`src/rtl/flash_pkg.sv`:
```
// Shared types and timing defaults for the flash generator/capture pair.
// Tolerance helper compares unsigned values in both orderings to avoid wrap.
package flash_pkg;

  localparam int CNT_W_DEF      = 17;
  localparam int EXP_ON_DEF     = 513;
  localparam int EXP_PERIOD_DEF = 1025;
  localparam int TOL_DEF        = 4;
  localparam int TIMEOUT_DEF    = 4096;

  typedef enum logic [1:0] {
    IDLE,
    HIGH,
    LOW
  } state_e;

  function automatic logic within_tol(
    input logic [31:0] v,
    input logic [31:0] e,
    input logic [31:0] t
  );
    if (v >= e) return (v - e) <= t;
    else        return (e - v) <= t;
  endfunction

endpackage

```
`src/rtl/flash_edge_sync.sv`:
```
// Two-flop synchronizer for the flash line plus a history flop
// giving single-cycle rise/fall strobes.
module flash_edge_sync (
  input  logic clk,
  input  logic rst_n,
  input  logic flash_in,
  output logic level,
  output logic rise,
  output logic fall
);

  logic s1_q, s2_q, s3_q;

  always_ff @(posedge clk or negedge rst_n) begin
    if (!rst_n) begin
      s1_q <= 1'b0;
      s2_q <= 1'b0;
      s3_q <= 1'b0;
    end else begin
      s1_q <= flash_in;
      s2_q <= s1_q;
      s3_q <= s2_q;
    end
  end

  assign level = s2_q;
  assign rise  = s2_q & ~s3_q;
  assign fall  = ~s2_q & s3_q;

endmodule

```
`src/rtl/flash_capture.sv`:
```
// Measures high-time and period of a flash line, checks them against
// expected values and flags a line stuck high or low.
module flash_capture
  import flash_pkg::*;
#(
  parameter int CNT_W      = CNT_W_DEF,
  parameter int EXP_ON     = EXP_ON_DEF,
  parameter int EXP_PERIOD = EXP_PERIOD_DEF,
  parameter int TOL        = TOL_DEF,
  parameter int TIMEOUT    = TIMEOUT_DEF
) (
  input  logic             clk,
  input  logic             rst_n,
  input  logic             flash_in,
  output logic [CNT_W-1:0] on_width,
  output logic [CNT_W-1:0] period,
  output logic             meas_valid,
  output logic             match,
  output logic             stuck_hi,
  output logic             stuck_lo,
  output logic             level
);

  localparam logic [CNT_W-1:0] ONE  = CNT_W'(1);
  localparam logic [CNT_W-1:0] CMAX = '1;
  localparam logic [CNT_W-1:0] TMO  = CNT_W'(TIMEOUT);

  logic lvl, rise, fall, edge_w, tmo;

  state_e           state_q, state_d;
  logic [CNT_W-1:0] cnt_q, cnt_d;
  logic [CNT_W-1:0] per_cnt_q, per_cnt_d;
  logic [CNT_W-1:0] hi_len_q, hi_len_d;
  logic [CNT_W-1:0] on_q, on_d;
  logic [CNT_W-1:0] period_q, period_d;
  logic             meas_q, meas_d;
  logic             match_q, match_d;
  logic             shi_q, shi_d;
  logic             slo_q, slo_d;

  flash_edge_sync u_sync (
    .clk      (clk),
    .rst_n    (rst_n),
    .flash_in (flash_in),
    .level    (lvl),
    .rise     (rise),
    .fall     (fall)
  );

  assign edge_w = rise | fall;
  assign tmo    = !edge_w && (cnt_q == TMO);

  always_comb begin
    cnt_d     = cnt_q;
    per_cnt_d = per_cnt_q;
    hi_len_d  = hi_len_q;
    if (edge_w)              cnt_d = ONE;
    else if (cnt_q != CMAX)  cnt_d = cnt_q + ONE;
    if (rise)                    per_cnt_d = ONE;
    else if (per_cnt_q != CMAX)  per_cnt_d = per_cnt_q + ONE;
    if (fall) hi_len_d = cnt_q;
  end

  always_comb begin
    state_d  = state_q;
    on_d     = on_q;
    period_d = period_q;
    meas_d   = 1'b0;
    match_d  = match_q;
    shi_d    = shi_q;
    slo_d    = slo_q;
    if (edge_w) begin
      shi_d = 1'b0;
      slo_d = 1'b0;
    end
    // an edge in the same cycle always overrides the timeout
    if (tmo) begin
      state_d = IDLE;
      shi_d   = lvl;
      slo_d   = !lvl;
    end else begin
      unique case (state_q)
        IDLE: if (rise) state_d = HIGH;
        HIGH: if (fall) state_d = LOW;
        LOW: begin
          if (rise) begin
            on_d     = hi_len_q;
            period_d = per_cnt_q;
            meas_d   = 1'b1;
            match_d  = within_tol(32'(hi_len_q), 32'(EXP_ON), 32'(TOL))
                    && within_tol(32'(per_cnt_q), 32'(EXP_PERIOD), 32'(TOL));
            state_d  = HIGH;
          end
        end
        default: state_d = IDLE;
      endcase
    end
  end

  always_ff @(posedge clk or negedge rst_n) begin
    if (!rst_n) begin
      state_q   <= IDLE;
      cnt_q     <= '0;
      per_cnt_q <= '0;
      hi_len_q  <= '0;
      on_q      <= '0;
      period_q  <= '0;
      meas_q    <= 1'b0;
      match_q   <= 1'b0;
      shi_q     <= 1'b0;
      slo_q     <= 1'b0;
    end else begin
      state_q   <= state_d;
      cnt_q     <= cnt_d;
      per_cnt_q <= per_cnt_d;
      hi_len_q  <= hi_len_d;
      on_q      <= on_d;
      period_q  <= period_d;
      meas_q    <= meas_d;
      match_q   <= match_d;
      shi_q     <= shi_d;
      slo_q     <= slo_d;
    end
  end

  assign on_width   = on_q;
  assign period     = period_q;
  assign meas_valid = meas_q;
  assign match      = match_q;
  assign stuck_hi   = shi_q;
  assign stuck_lo   = slo_q;
  assign level      = lvl;

endmodule

```
`config.mk`:
```
export PLATFORM = asap7
export DESIGN_NAME = flash_capture
export DESIGN_NICKNAME = d
export VERILOG_FILES = /design/src/rtl/flash_pkg.sv /design/src/rtl/flash_edge_sync.sv /design/src/rtl/flash_capture.sv
export SDC_FILE = /design/constraint.sdc
export NUM_CORES = 1
export LEC_CHECK = 0
export ABC_CLOCK_PERIOD_IN_PS = 586
export BUFFER_PORTS_ARGS = -buffer_cell BUFx3_ASAP7_75t_R
export CAP_MARGIN = 20
export CORE_ASPECT_RATIO = 1.4
export CORE_MARGIN = 1
export CORE_UTILIZATION = 60
export CORNER = WC
export DETAILED_ROUTE_END_ITERATION = 10
export PLACE_DENSITY = 0.82
export SLEW_MARGIN = 20
export SYNTH_ARGS = -nofsm -noshare
export SYNTH_HDL_FRONTEND = slang
export SYNTH_SLANG_ARGS = --single-unit
```
`constraint.sdc`:
```
# times in ps, capacitances in fF
create_clock -name clk -period 586 [get_ports clk]
set_input_delay 58.6 -clock clk [delete_from_list [all_inputs] [get_ports clk]]
set_output_delay 58.6 -clock clk [all_outputs]
set_load 0.5 [all_outputs]
```
[After elaboration in Yosys (flattened, before gate mapping)]
Cells that the tools add are included.
Word-level totals
  logic and storage cells: 71
  output and inout bits: 39
  bits in writable memories: 0
  latch bits: 0
  memories kept: 0
  memory bits (read-only): 0
  register bits after elaboration: 94
  input bits: 3
Cells by class
  equality and inequality tests: 7
  shift operators: 0
  add/sub/neg operators: 6
  bitwise gates (word level): 6
  magnitude comparators: 6
  multiply operators: 0
  reduce and logical (&&, ||, !) cells: 11
  muxes and demuxes: 22
  div/mod/pow operators: 0
Operators with widths (number)
  <= comparator 32 x 3 -> 1 bit, second input constant: 4
  two-way mux 17 bit: 4
  adder 17 x 1 -> 17 bit, second input constant: 2
  inequality test 17 bit, second input constant: 2
  subtractor 10 x 17 -> 18 bit, first input constant: 1
  subtractor 11 x 17 -> 18 bit, first input constant: 1
  subtractor 17 x 10 -> 18 bit, second input constant: 1
  subtractor 17 x 11 -> 18 bit, second input constant: 1
  == test 17 x 13 -> 1 bit, second input constant: 1
  greater-or-equal comparator 17 x 10 -> 1 bit, second input constant: 1
  greater-or-equal comparator 17 x 11 -> 1 bit, second input constant: 1
  two-way mux 1 bit: 14
  two-way mux 2 bit: 3
  nonzero test 2 bit: 3
  one-hot mux 2 bit (2 select lines): 1
  inequality test 3 x 1 -> 1 bit, second input constant: 1
  inequality test 3 bit, second input constant: 1
  inverter 1 bit: 3
  AND reduction 3 bit: 1
  AND 1 bit: 2
  == test 2 x 1 -> 1 bit, second input constant: 1
  == test 2 bit, second input constant: 1
  logical AND 1 bit: 2
  logical NOT 1 bit: 2
  4 further kinds: 4

[Longest topological paths before layout]
Gate-level depths: netlist of the first run.
  depth in word-level cells: 7
  gate-level depth with buffers: 9
  depth with buffers taken out: 6

[Cells and area by module]
A second synthesis of the first run with hierarchy kept.
Unflattened totals
  cell total of the unflattened synthesis: 460
  area, all modules: 68.468 sq um
By module, submodules not included
  flash_capture: cells an instance 452, area an instance 66.864 sq um, sequential area each 34.496 sq um, times used 1
  flash_edge_sync: cells an instance 8, area an instance 1.604 sq um, sequential area each 1.137 sq um, times used 1

[Worst setup path before layout of the first run]
OpenSTA, ideal clock, no wires.
  kind: register to register
  start: reg cnt_q[0]
  end: reg cnt_q[11]
  data arrival time: 521.6 ps
  setup time: 34.1 ps
  data required time: 551.9 ps
  setup slack: 30.3 ps
  stages on the path, launching flop included: 8
  clock period less this slack: 555.7 ps
  path buffers: 2
  cells stage by stage: DFFASRHQNx1 OR4x1 OR5x1 BUFx2 OR4x1 NOR2x1 BUFx2 OA21x2
Between the ends
  cells in the longest elaborated chain, start to end: 3
  elaborated cells between the ends (all ways): 5
  those cells by class: add/sub (1); eq/ne (1); mux (2); reduce/logical (1)
RTL lines
  start: declaration: line flash_capture.sv:31  | logic [CNT_W-1:0] cnt_q, cnt_d;
  start signal: assignment: line flash_capture.sv:114  | cnt_q <= cnt_d;
  adder 17 x 1 -> 17 bit: line flash_capture.sv:58  | else if (cnt_q != CMAX) cnt_d = cnt_q + ONE;
  two-way mux 17 bit: line flash_capture.sv:58
  two-way mux 17 bit: line flash_capture.sv:57  | if (edge_w) cnt_d = ONE;
Parallel ways exist; a longest one is shown, timed or not. The select of a mux whose other input is x is not followed.
A chain may end at the register's enable or synchronous reset.

[Final worst setup path of the first run]
  start: reg per_cnt_q[6]
  end: reg per_cnt_q[4]
Between the ends
  cells in the longest elaborated chain, start to end: 2
RTL lines
  start: declaration: line flash_capture.sv:32  | logic [CNT_W-1:0] per_cnt_q, per_cnt_d;
  start signal: assignment: line flash_capture.sv:115  | per_cnt_q <= per_cnt_d;
  inequality test 17 bit: line flash_capture.sv:60  | else if (per_cnt_q != CMAX) per_cnt_d = per_cnt_q + ONE;
  nonzero test 2 bit (no source line)
Every way passes these cells.

==> results.md, run 1 <==
* Status: finished clean
* Core area at 111.3 µm²
* Detail Route M4 WL at about 97 µm
* DR WL M3 at between 600 and 700 µm
* Rows at 46
* #FFs+latches synth at 94
* Largest net degree at the start of global routing at 49
* LEAKAGE at roughly 750 nW
* Worst-path fanout max at 14
* M4 Usage GRT at under 10%
* Family with the most delay on the worst path: simple AND/OR/NAND/NOR gates
* Routed Antenna Nets at 0
* Total Wirelength at ~1.2 mm
* CP startpoint kind: flop
* Power Density at slightly above 5000 nW/µm²
* Hold Fails Final Rpt at 0
* CP dominant cell by count: OAI21x1
* Final setup vio count at 0
* Cell variety after synth at 33
* Fmax at between 1500 and 2000 MHz
* Hold WS at just under 2 ps
* Vias in the first global route at approximately 4100
* Seq/Total Area, Yosys at around 52%
* Asr flop ratio synth at 100.0%
* M2 WL at approximately 400 µm
* Worst stage delay on the critical path at about 120 ps
* Clk_skew at 8.211 ps
* Routed len/inst at around 1.7 µm
* Share of post-route cells with drive strength above 1 at between 30% and 40%
* Die ar. at about 160 µm²
* GR M3 Demand/Resource at between 10% and 20%
* Synth Flop Type: DFFASRHQNx1
* Final setup TNS at 0 ps
* CTS tree: done
* Req. time, crit path at 674 ps
* DR pass1 iterations at 4
* Port Buf Inserts at 41
* Number of max-cap violations at 0
* Minimum clock period at 567.7 ps
* Unrepaired setup endpoints after global routing: false
* H-tree levels at 3
* Antenna cell count at 0
* CTS buffer count at 9
* M2 usage at 20.48%
* Critical path endpoint category: flop
* Post-Syn Area at between 60 and 70 µm²
* Die height at ~15 µm
* Max VDD drop at about 0.0018 V
* Post-route cell area at ~79 µm²
* Global-route usage over all layers at 9.324%
* Max-slew violation count at 0
* Grt peak-use layer: M2
* Final GP Congestion at 0.5411
* Cells after Synth at 450
* Iteration-0 DRC count of the detailed router at 150
* Postcts setup bufs at 0
* Via/cell ratio at roughly 6.6
* Initial core utilization at 61.37%
* Nets at 588
* GRT overflow at 0
* Period utilization at a little over nine tenths
* Clock latency on the worst-skew pair at approximately 96 ps
* Mean Syn Cell Area at 0.1518 µm²
* Post-DP Area at 77.45 µm²
* Area grow syn2layout at 15.98%
* CTS sink count at between 90 and 100
* Crit path kind: reg -> reg
* Crit path cell chain: OR5x2, OR5x1, OAI21x1, OAI21x1, OA211x2
* Boundary Pins at 42
* Global-route wire length before repair at 1.975 mm
* Max transition margin at between 30% and 40%
* Arrival time at the worst endpoint at 656 ps
* Worst min-delay path class: in -> async
* Clock Tree Buf Depth at 2
* Via count at roughly 4500
* DRC viols at 0
* Root buffer cell: BUFx4
* Dpl hpwl at about 880 µm
* Buf/Inv on CP at 0
* Worst path slowest cell: OR5x1
* Reg clk slew, reported paths at 44 ps
* Yosys Warn Count at 1
* Slew @ Worst Pin at between 150 and 200 ps
* Die width at 11.02 µm
-- metrics by stage --
step,setup slack (ps),power (mW),utilization (%),cells
after floorplan,30.30,0.2794,-,543
after CTS,18.08,0.4114,71.18,682
final,18.33,0.4090,71.18,682
after detailed placement,23.60,0.3338,69.57,663
after global routing,5.121,0.4244,71.18,682
after global placement,34.65,0.3312,69.57,663
-- repair_timing --
item | 4_1_cts | 5_1_grt
hold buffers | 3 | 0
endpoints found under the setup margin | 0 | 2
gates resized for setup | 0 | 0
endpoints found under the hold margin | 47 | 0
-- registers in the layout, summed over array words and instances (netlist names), 2 cells and up --
signal and cells:
cnt_q 17, hi_len_q 17, on_width 17, per_cnt_q 17, period 17, state_q 2
-- worst paths after layout --
check / startpoint / to / slack (ps) / cells past startpoint
max: per_cnt_q[6] / per_cnt_q[4] / 18 / 5
min: rst_n / per_cnt_q[9] / 2 / 2
max reg2reg: per_cnt_q[6] / per_cnt_q[4] / 18 / 5
min reg2reg: u_sync.s1_q / u_sync.level / 69 / 1
max in group asynchronous: rst_n / hi_len_q[5] / 411 / 3
min in group clk: flash_in / u_sync.s1_q / 9 / 3
-- Yosys cell counts, types with 2 or more instances --
master | instances | share of area [%]
OR2x2 | 8 | 1.0
BUFx6f | 5 | 1.1
OR3x1 | 14 | 1.8
AND5x1 | 4 | 0.68
AND3x1 | 29 | 3.7
AO21x1 | 11 | 1.4
DFFASRHQNx1 | 94 | 52
AOI21x1 | 16 | 2.7
AND2x2 | 9 | 1.2
OA21x2 | 55 | 8.2
OR4x2 | 2 | 0.34
AND4x1 | 11 | 1.6
BUFx3 | 2 | 0.26
OAI21x1 | 16 | 2.7
XOR2x2 | 8 | 1.9
OR5x1 | 4 | 0.68
NAND2x1 | 42 | 5.4
XNOR2x2 | 3 | 0.70
OA211x2 | 12 | 2.0
INVx1 | 54 | 3.5
BUFx2 | 22 | 2.3
NOR2x1 | 10 | 1.3
OR4x1 | 6 | 0.90
AO32x1 | 2 | 0.34
AO22x1 | 3 | 0.58
-- cells by family (layout without fill, tap and decap cells) --
logic type             after synthesis  after routing  share of synthesized area (%)
AO/OA/AOI/OAI                      116            116                          18.31
XOR/XNOR                            11             11                          2.582
buffers and inverters               85            132                          7.469
flip-flops                          94             94                          52.16
other                                1             94                        0.06402
AND/OR/NAND/NOR                    143            143                          19.42
-- layout make-up --
cell class | instances | area [µm²]
clock inverter | 5 | 0.4082
timing repair buffer | 62 | 5.322
tap | 92 | 2.683
tie | 94 | 4.112
clock buffer | 11 | 1.166
inverter | 54 | 2.377
multi-input combinational | 270 | 27.54
fill | 605 | 32.09
sequential | 94 | 35.63
-- layer usage --
layer  vias to the layer above  part of all wire (%)
M1                        1689                     -
M2                        2481                    34
M3                         282                    54
M4                          48                   8.2
M5                           2                   3.5
M6                           2                     0
M7                           -                  0.25
-- cell usage in the layout, fill, tap and decap left out, types with 4 or more instances in the layout --
| master | instances |
|---|---|
| NOR2x1 | 10 |
| OA211x2 | 12 |
| AND4x1 | 11 |
| AO21x1 | 11 |
| OR3x1 | 14 |
| BUFx4 | 10 |
| AND2x2 | 9 |
| OR4x1 | 6 |
| XOR2x2 | 8 |
| AND3x1 | 29 |
| TIEHIx1 | 94 |
| NAND2x1 | 42 |
| INVx1 | 53 |
| OR2x2 | 8 |
| DFFASRHQNx1 | 94 |
| OR5x1 | 4 |
| BUFx3 | 40 |
| OAI21x1 | 16 |
| OA21x2 | 55 |
| AOI21x1 | 16 |
| BUFx2 | 19 |
| AND5x1 | 4 |
-- where the power goes --
group | switching [mW] | leakage [nW] | total [mW] | internal (mW)
Combinational | 0.0592 | 520 | 0.144 | 0.0840
Clock | 0.0491 | 25.5 | 0.0799 | 0.0308
Sequential | 0.0159 | 209 | 0.185 | 0.169
Total | 0.124 | 754 | 0.409 | 0.284
Note: power is estimated with default switching activity, not from simulation.
==> inputs of run 2 (changes only) <==
BUFFER_PORTS_ARGS = unset   (was -buffer_cell BUFx3_ASAP7_75t_R)
CORE_UTILIZATION = 63   (was 60)
DONT_BUFFER_PORTS = 1   (was unset)
PLACE_DENSITY = 0.81   (was 0.82)
==> run 2 against run 1 <==
  * Clock skew down 0.50 ps
  * Highest routed layer is now M5
  * Non-clock buffer count down 46
  * Critical path depth down 1
  * Utilization down 0.17 points
  * Register-to-register slack worse by 5 ps
  * Sequential share of layout area up 2.3 points
  * Global-route usage about the same
  * Cell count down 7.0%
  * Wire length down 4.9%
  * Cell area down 4.8%
  * Total power down 9.2%
  * Maximum frequency down 0.82%
==> results.md, run 2 (same netlist as run 1, synthesis figures left out) <==
* Final GP Congestion at between 0.5 and 0.6
* GRT overflow at 0
* Fmax at 1747 MHz
* Final setup vio count at 0
* Placed Instances at approximately 610
* Most frequent cells in the layout: 94 x DFFASRHQNx1, 94 x TIEHIx1, 55 x OA21x2
* Clock latency on the worst-skew pair at roughly 95 ps
* Iteration-0 DRC count of the detailed router at around 170
* Reg area at 35.63 µm²
* Slew @ Worst Pin at between 200 and 250 ps
* Final std cells w/o fill at between 600 and 700
* Nets at roughly 540
* FILL cells at 577
* DR pass1 iterations at 4
* Boundary Pins at 42
* Reg clk slew, reported paths at around 43 ps
* Die ar. at around 150 µm²
* Core area at around 110 µm²
* Clk_skew at approximately 7.7 ps
* Req. time, crit path at ~650 ps
* LEAKAGE at between 600 and 700 nW
* CTS sink count at 94
* Max VDD drop at 0.001698 V
* Critical path endpoint category: flop
* Max-slew violation count at 0
* H-tree levels at 3
* Worst-path fanout max at 14
* Hold WS at roughly 0.064 ps
* Die height at 14.32 µm
* Final setup TNS at 0 ps
* Share of post-route cells with drive strength above 1 at between 20% and 30%
* CTS tree: done
* Worst min-delay path class: in -> async
* Multi-input logic area at approximately 28 µm²
* Number of max-cap violations at 0
* Worst stage delay on the critical path at about 120 ps
* Via/cell ratio at roughly 6.9
* Routed Antenna Nets at 0
* Global-route wire length before repair at 1.871 mm
* CP startpoint kind: flop
* Crit path kind: reg -> reg
* Root buffer cell: BUFx4
* Period utilization at 97.67%
* Vias in the first global route at approximately 3900
* Antenna cell count at 0
* Port Buf Inserts at 0
* Hold Fails Final Rpt at 0
* Dpl hpwl at between 800 and 900 µm
* Arrival time at the worst endpoint at 638 ps
* Max transition margin at between 30% and 40%
* DR WL M3 at around 600 µm
* Unrepaired setup endpoints after global routing: false
* DRC viols at 0
* Postcts setup bufs at 0
* Status: finished clean
* M2 WL at 388 µm
* Die width at approximately 11 µm
* Via count at between 4000 and 5000
* Total Wirelength at 1.125 mm
* Worst path slowest cell: OR5x1
* CTS Hold Buffers Added at 5
* Rows at 45
* Overall power at roughly 0.37 mW
* Crit path cell chain: OR5x2, OR5x1, OAI21x1, OA211x2
* Fin util at between 70% and 80%
* Largest net degree at the start of global routing at between 90 and 100
* CTS buffer count at 9
* Global-route usage over all layers at 9.293%
* Initial core utilization at between 60% and 70%
* Detail Route M4 WL at approximately 120 µm
* Minimum clock period at between 500 and 600 ps
* Routed len/inst at approximately 1.8 µm
* Area grow syn2layout at 10.46%
* Power Density at around 4900 nW/µm²
* Clock Tree Buf Depth at 2
==> run 2: changes by cell type in the layout (fill, tap and decap cells not counted), sizes merged <==
cell,before,now
CKINVDC,0,1
BUF,73,26
==> run 2: final timing paths <==
path	start	cells after the start	slack [ps]	to
setup reg to reg	per_cnt_q[6]	4	14	per_cnt_q[5]
setup / recovery	per_cnt_q[6]	4	14	per_cnt_q[5]
max in group asynchronous	rst_n	2	508	per_cnt_q[5]
hold / removal	rst_n	2	0.06	period[16]
min in group clk	flash_in	3	11	u_sync.s1_q
hold reg to reg	u_sync.s1_q	1	69	u_sync.level
==> run 2: per-layer routing <==
| layer | vias to the layer above | GRT usage, % | share of wire, % |
|---|---|---|---|
| M6 | 0 | 0 | 0 |
| M1 | 1597 | - | - |
| M2 | 2462 | 21.50 | 34 |
| M3 | 266 | 19.13 | 53 |
| M7 | - | 0 | 0 |
| M5 | 0 | 2.362 | 2.2 |
| M4 | 33 | 2.592 | 10 |
==> run 2: where the power goes <==
| group | total, mW | leakage (nW) | switching [mW] | internal, mW |
|---|---|---|---|---|
| Clock | 0.0819 | 26.8 | 0.0511 | 0.0307 |
| Sequential | 0.185 | 209 | 0.0160 | 0.169 |
| Combinational | 0.104 | 441 | 0.0515 | 0.0521 |
| Total | 0.371 | 677 | 0.119 | 0.252 |
==> run 2: cell type report <==
class	count	share of cell area (%)
well taps	90	3.478
inverters	54	3.149
flip-flops and latches	94	47.22
clock inverters	6	0.9853
multi-input cells	270	36.50
tie cells	94	5.448
clock buffers	10	1.449
repair buffers	16	1.777
==> run 2: per-stage QoR <==
stage | worst slack, ps | area (µm²)
detailed placement | 24.37 | 73.16
CTS | 17.91 | 75.47
floorplan | 30.30 | 72.39
global route | 2.209 | 75.47
finish | 13.63 | 75.47
global placement | 36.15 | 73.16
==> run 2: worst max-delay path: cells and delay by family, from the launching register on <==
family | cells | cell delay (ps)
AO/OA/AOI/OAI | 2 | 184
AND/OR/NAND/NOR | 2 | 233
flip-flops | 1 | 121
==> inputs of run 3 (changes only) <==
REMOVE_ABC_BUFFERS = 1   (was unset)
==> run 3 against run 2 <==
  * Total power is 1.4% higher
  * Wire length is 0.18% higher
  * Cell area grew 0.54%
  * Worst hold slack improved by 5.5 ps
  * Sequential share of layout area decreased by 0.25 points
  * Utilization increased by 0.38 points
  * Critical path type unchanged
  * Cell count increased by 0.95%
  * Largest power group unchanged
  * Sequential power is essentially flat
  * Largest cell class unchanged
  * Setup slack improved by 28 ps
  * Clock power is 5.4% higher
  * Via count shrank 2.3%
==> results.md, run 3 (same netlist as run 1, synthesis figures left out) <==
* Status: finished clean
* Iteration-0 DRC count of the detailed router at about 120
* CTS sink count at 94
* Area grow syn2layout at 11.05%
* Share of post-route cells with drive strength above 1 at 25.09%
* Placed Instances at 619
* Hold WS at 5.593 ps
* Worst R2R Setup Slack at 42 ps
* Place WS at between 40 and 50 ps
* Clk_skew at between 6 and 7 ps
* DR pass1 iterations at 4
* Port Buf Inserts at 0
* Switching Share at a little under a third
* Max-slew violation count at 0
* Initial core utilization at between 60 and 70%
* Power Density at 4963 nW/µm²
* Post-route cell area at 75.87 µm²
* DRC viols at 0
* Die height at about 14 µm
* Arrival time at the worst endpoint at 611 ps
* Sequential share of power at around 49%
* Nets at approximately 550
* Clock latency on the worst-skew pair at around 94 ps
* Core area at about 110 µm²
* Global-route wire length before repair at approximately 1.9 mm
* H-tree levels at 3
* M2 usage at 19.31%
* Unrepaired setup endpoints after global routing: false
* Minimum clock period at between 500 and 600 ps
* LEAKAGE at a little under 700 nW
* Req. time, crit path at ~650 ps
* Fmax at between 1500 and 2000 MHz
* Via count at 4257
* Die ar. at about 150 µm²
* Clock Tree Buf Depth at 2
* CP startpoint kind: flop
* Routed len/inst at about 1.8 µm
* FILL cells at 570
* Slew @ Worst Pin at ~190 ps
* GRT overflow at 0
* Post-DP Area at 73.63 µm²
* Setup ws final at between 40 and 50 ps
* Max VDD drop at between 0.0015 and 0.002 V
* Power Internal at ~0.26 mW
* Die width at ~11 µm
* GR M3 Demand/Resource at 22.14%
* Crit path kind: reg -> reg
* Number of max-cap violations at 0
* Global-route usage over all layers at about a tenth
* Rows at 45
* Period utilization at approximately 93%
* Boundary Pins at between 40 and 50
* Gate power share at around 28%
* R2R depth at 5
* Worst r2r dst: cnt_q[9]
* Clk pwr share at a little under a quarter
* Critical Path Start: cnt_q[2]
* Via/cell ratio at 6.652
* R2r startpoint: cnt_q[2]
* Grt peak-use layer: M3
* Dpl hpwl at ~830 µm
* Final GP Congestion at ~0.55
* CTS tree: done
* Final setup vio count at 0
* Hold Fails Final Rpt at 0
* M4 Usage GRT at between 2 and 3%
* Total Wirelength at approximately 1.1 mm
* Critical path endpoint category: flop
* Reg clk slew, reported paths at 39 ps
* Max transition margin at a little over two fifths
* Postcts setup bufs at 0
* Vias in the first global route at 4099
* Final std cells w/o fill at 640
* Root buffer cell: BUFx4
* Worst min-delay path class: in -> async
* Worst-path fanout max at 13
* Routed Antenna Nets at 0
* Most frequent cells in the layout: 94 x DFFASRHQNx1, 94 x TIEHIx1, 55 x OA21x2
* CTS buffer count at 9
* Sw Pwr at roughly 0.11 mW
* Antenna cell count at 0
* Largest net degree at the start of global routing at 95
==> run 3: worst max-delay path by stage <==
stage	end	slack, ps	cells past startpoint
after floorplan	match	-214	6
after global placement	cnt_q[1]	54	5
after detailed placement	cnt_q[2]	48	5
after CTS	cnt_q[13]	41	5
after global routing	per_cnt_q[8]	25	5
final	cnt_q[9]	42	5
==> run 3: power groups by stage <==
stage          combinational [mW]  sequential (mW)  clock [mW]
2_1_floorplan              0.0852            0.190           0
3_3_place_gp                0.100            0.189           0
3_5_place_dp                0.101            0.189           0
4_1_cts                     0.106            0.186      0.0873
5_1_grt                     0.112            0.187      0.0916
6_report                    0.105            0.186      0.0863
==> run 3: critical path: stages, from the launching register on <==
cell and delay (ps):
DFFASRHQNx1 121, OR4x1 84, OR5x1 86, OR4x1 84
NOR2x1 79, OA21x2 60
==> run 3: metrics by stage <==
stage | utilization (%) | setup TNS (ps) | total power [mW]
after global routing | 71.39 | 0 | 0.3906
after detailed placement | 69.27 | 0 | 0.2908
after global placement | 69.27 | 0 | 0.2890
after CTS | 71.39 | 0 | 0.3784
after floorplan | - | -5277 | 0.2754
final | 71.39 | 0 | 0.3765
==> run 3: what timing repair did <==
action,in CTS,in global routing
hold endpoints to repair,95,0
hold buffers,5,0
endpoints found under the setup margin,0,0
==> run 3: layout make-up <==
| class | instances | area [µm²] | area share (%) |
|---|---|---|---|
| sequential | 94 | 35.63 | 46.96 |
| multi-input combinational | 270 | 27.54 | 36.30 |
| tie | 94 | 4.112 | 5.419 |
| tap | 90 | 2.624 | 3.459 |
| inverter | 54 | 2.391 | 3.151 |
| timing repair buffer | 22 | 1.793 | 2.364 |
| clock buffer | 14 | 1.618 | 2.133 |
| clock inverter | 2 | 0.1604 | 0.2114 |
==> run 3: per-layer routing <==
layer  vias to the layer above  wire, µm  share of wire [%]
M7                           -         0                  0
M6                           0         0                  0
M5                           0        26                2.3
M4                          38        93                8.3
M3                         239       660                 59
M2                        2371       346                 31
M1                        1609         -                  -
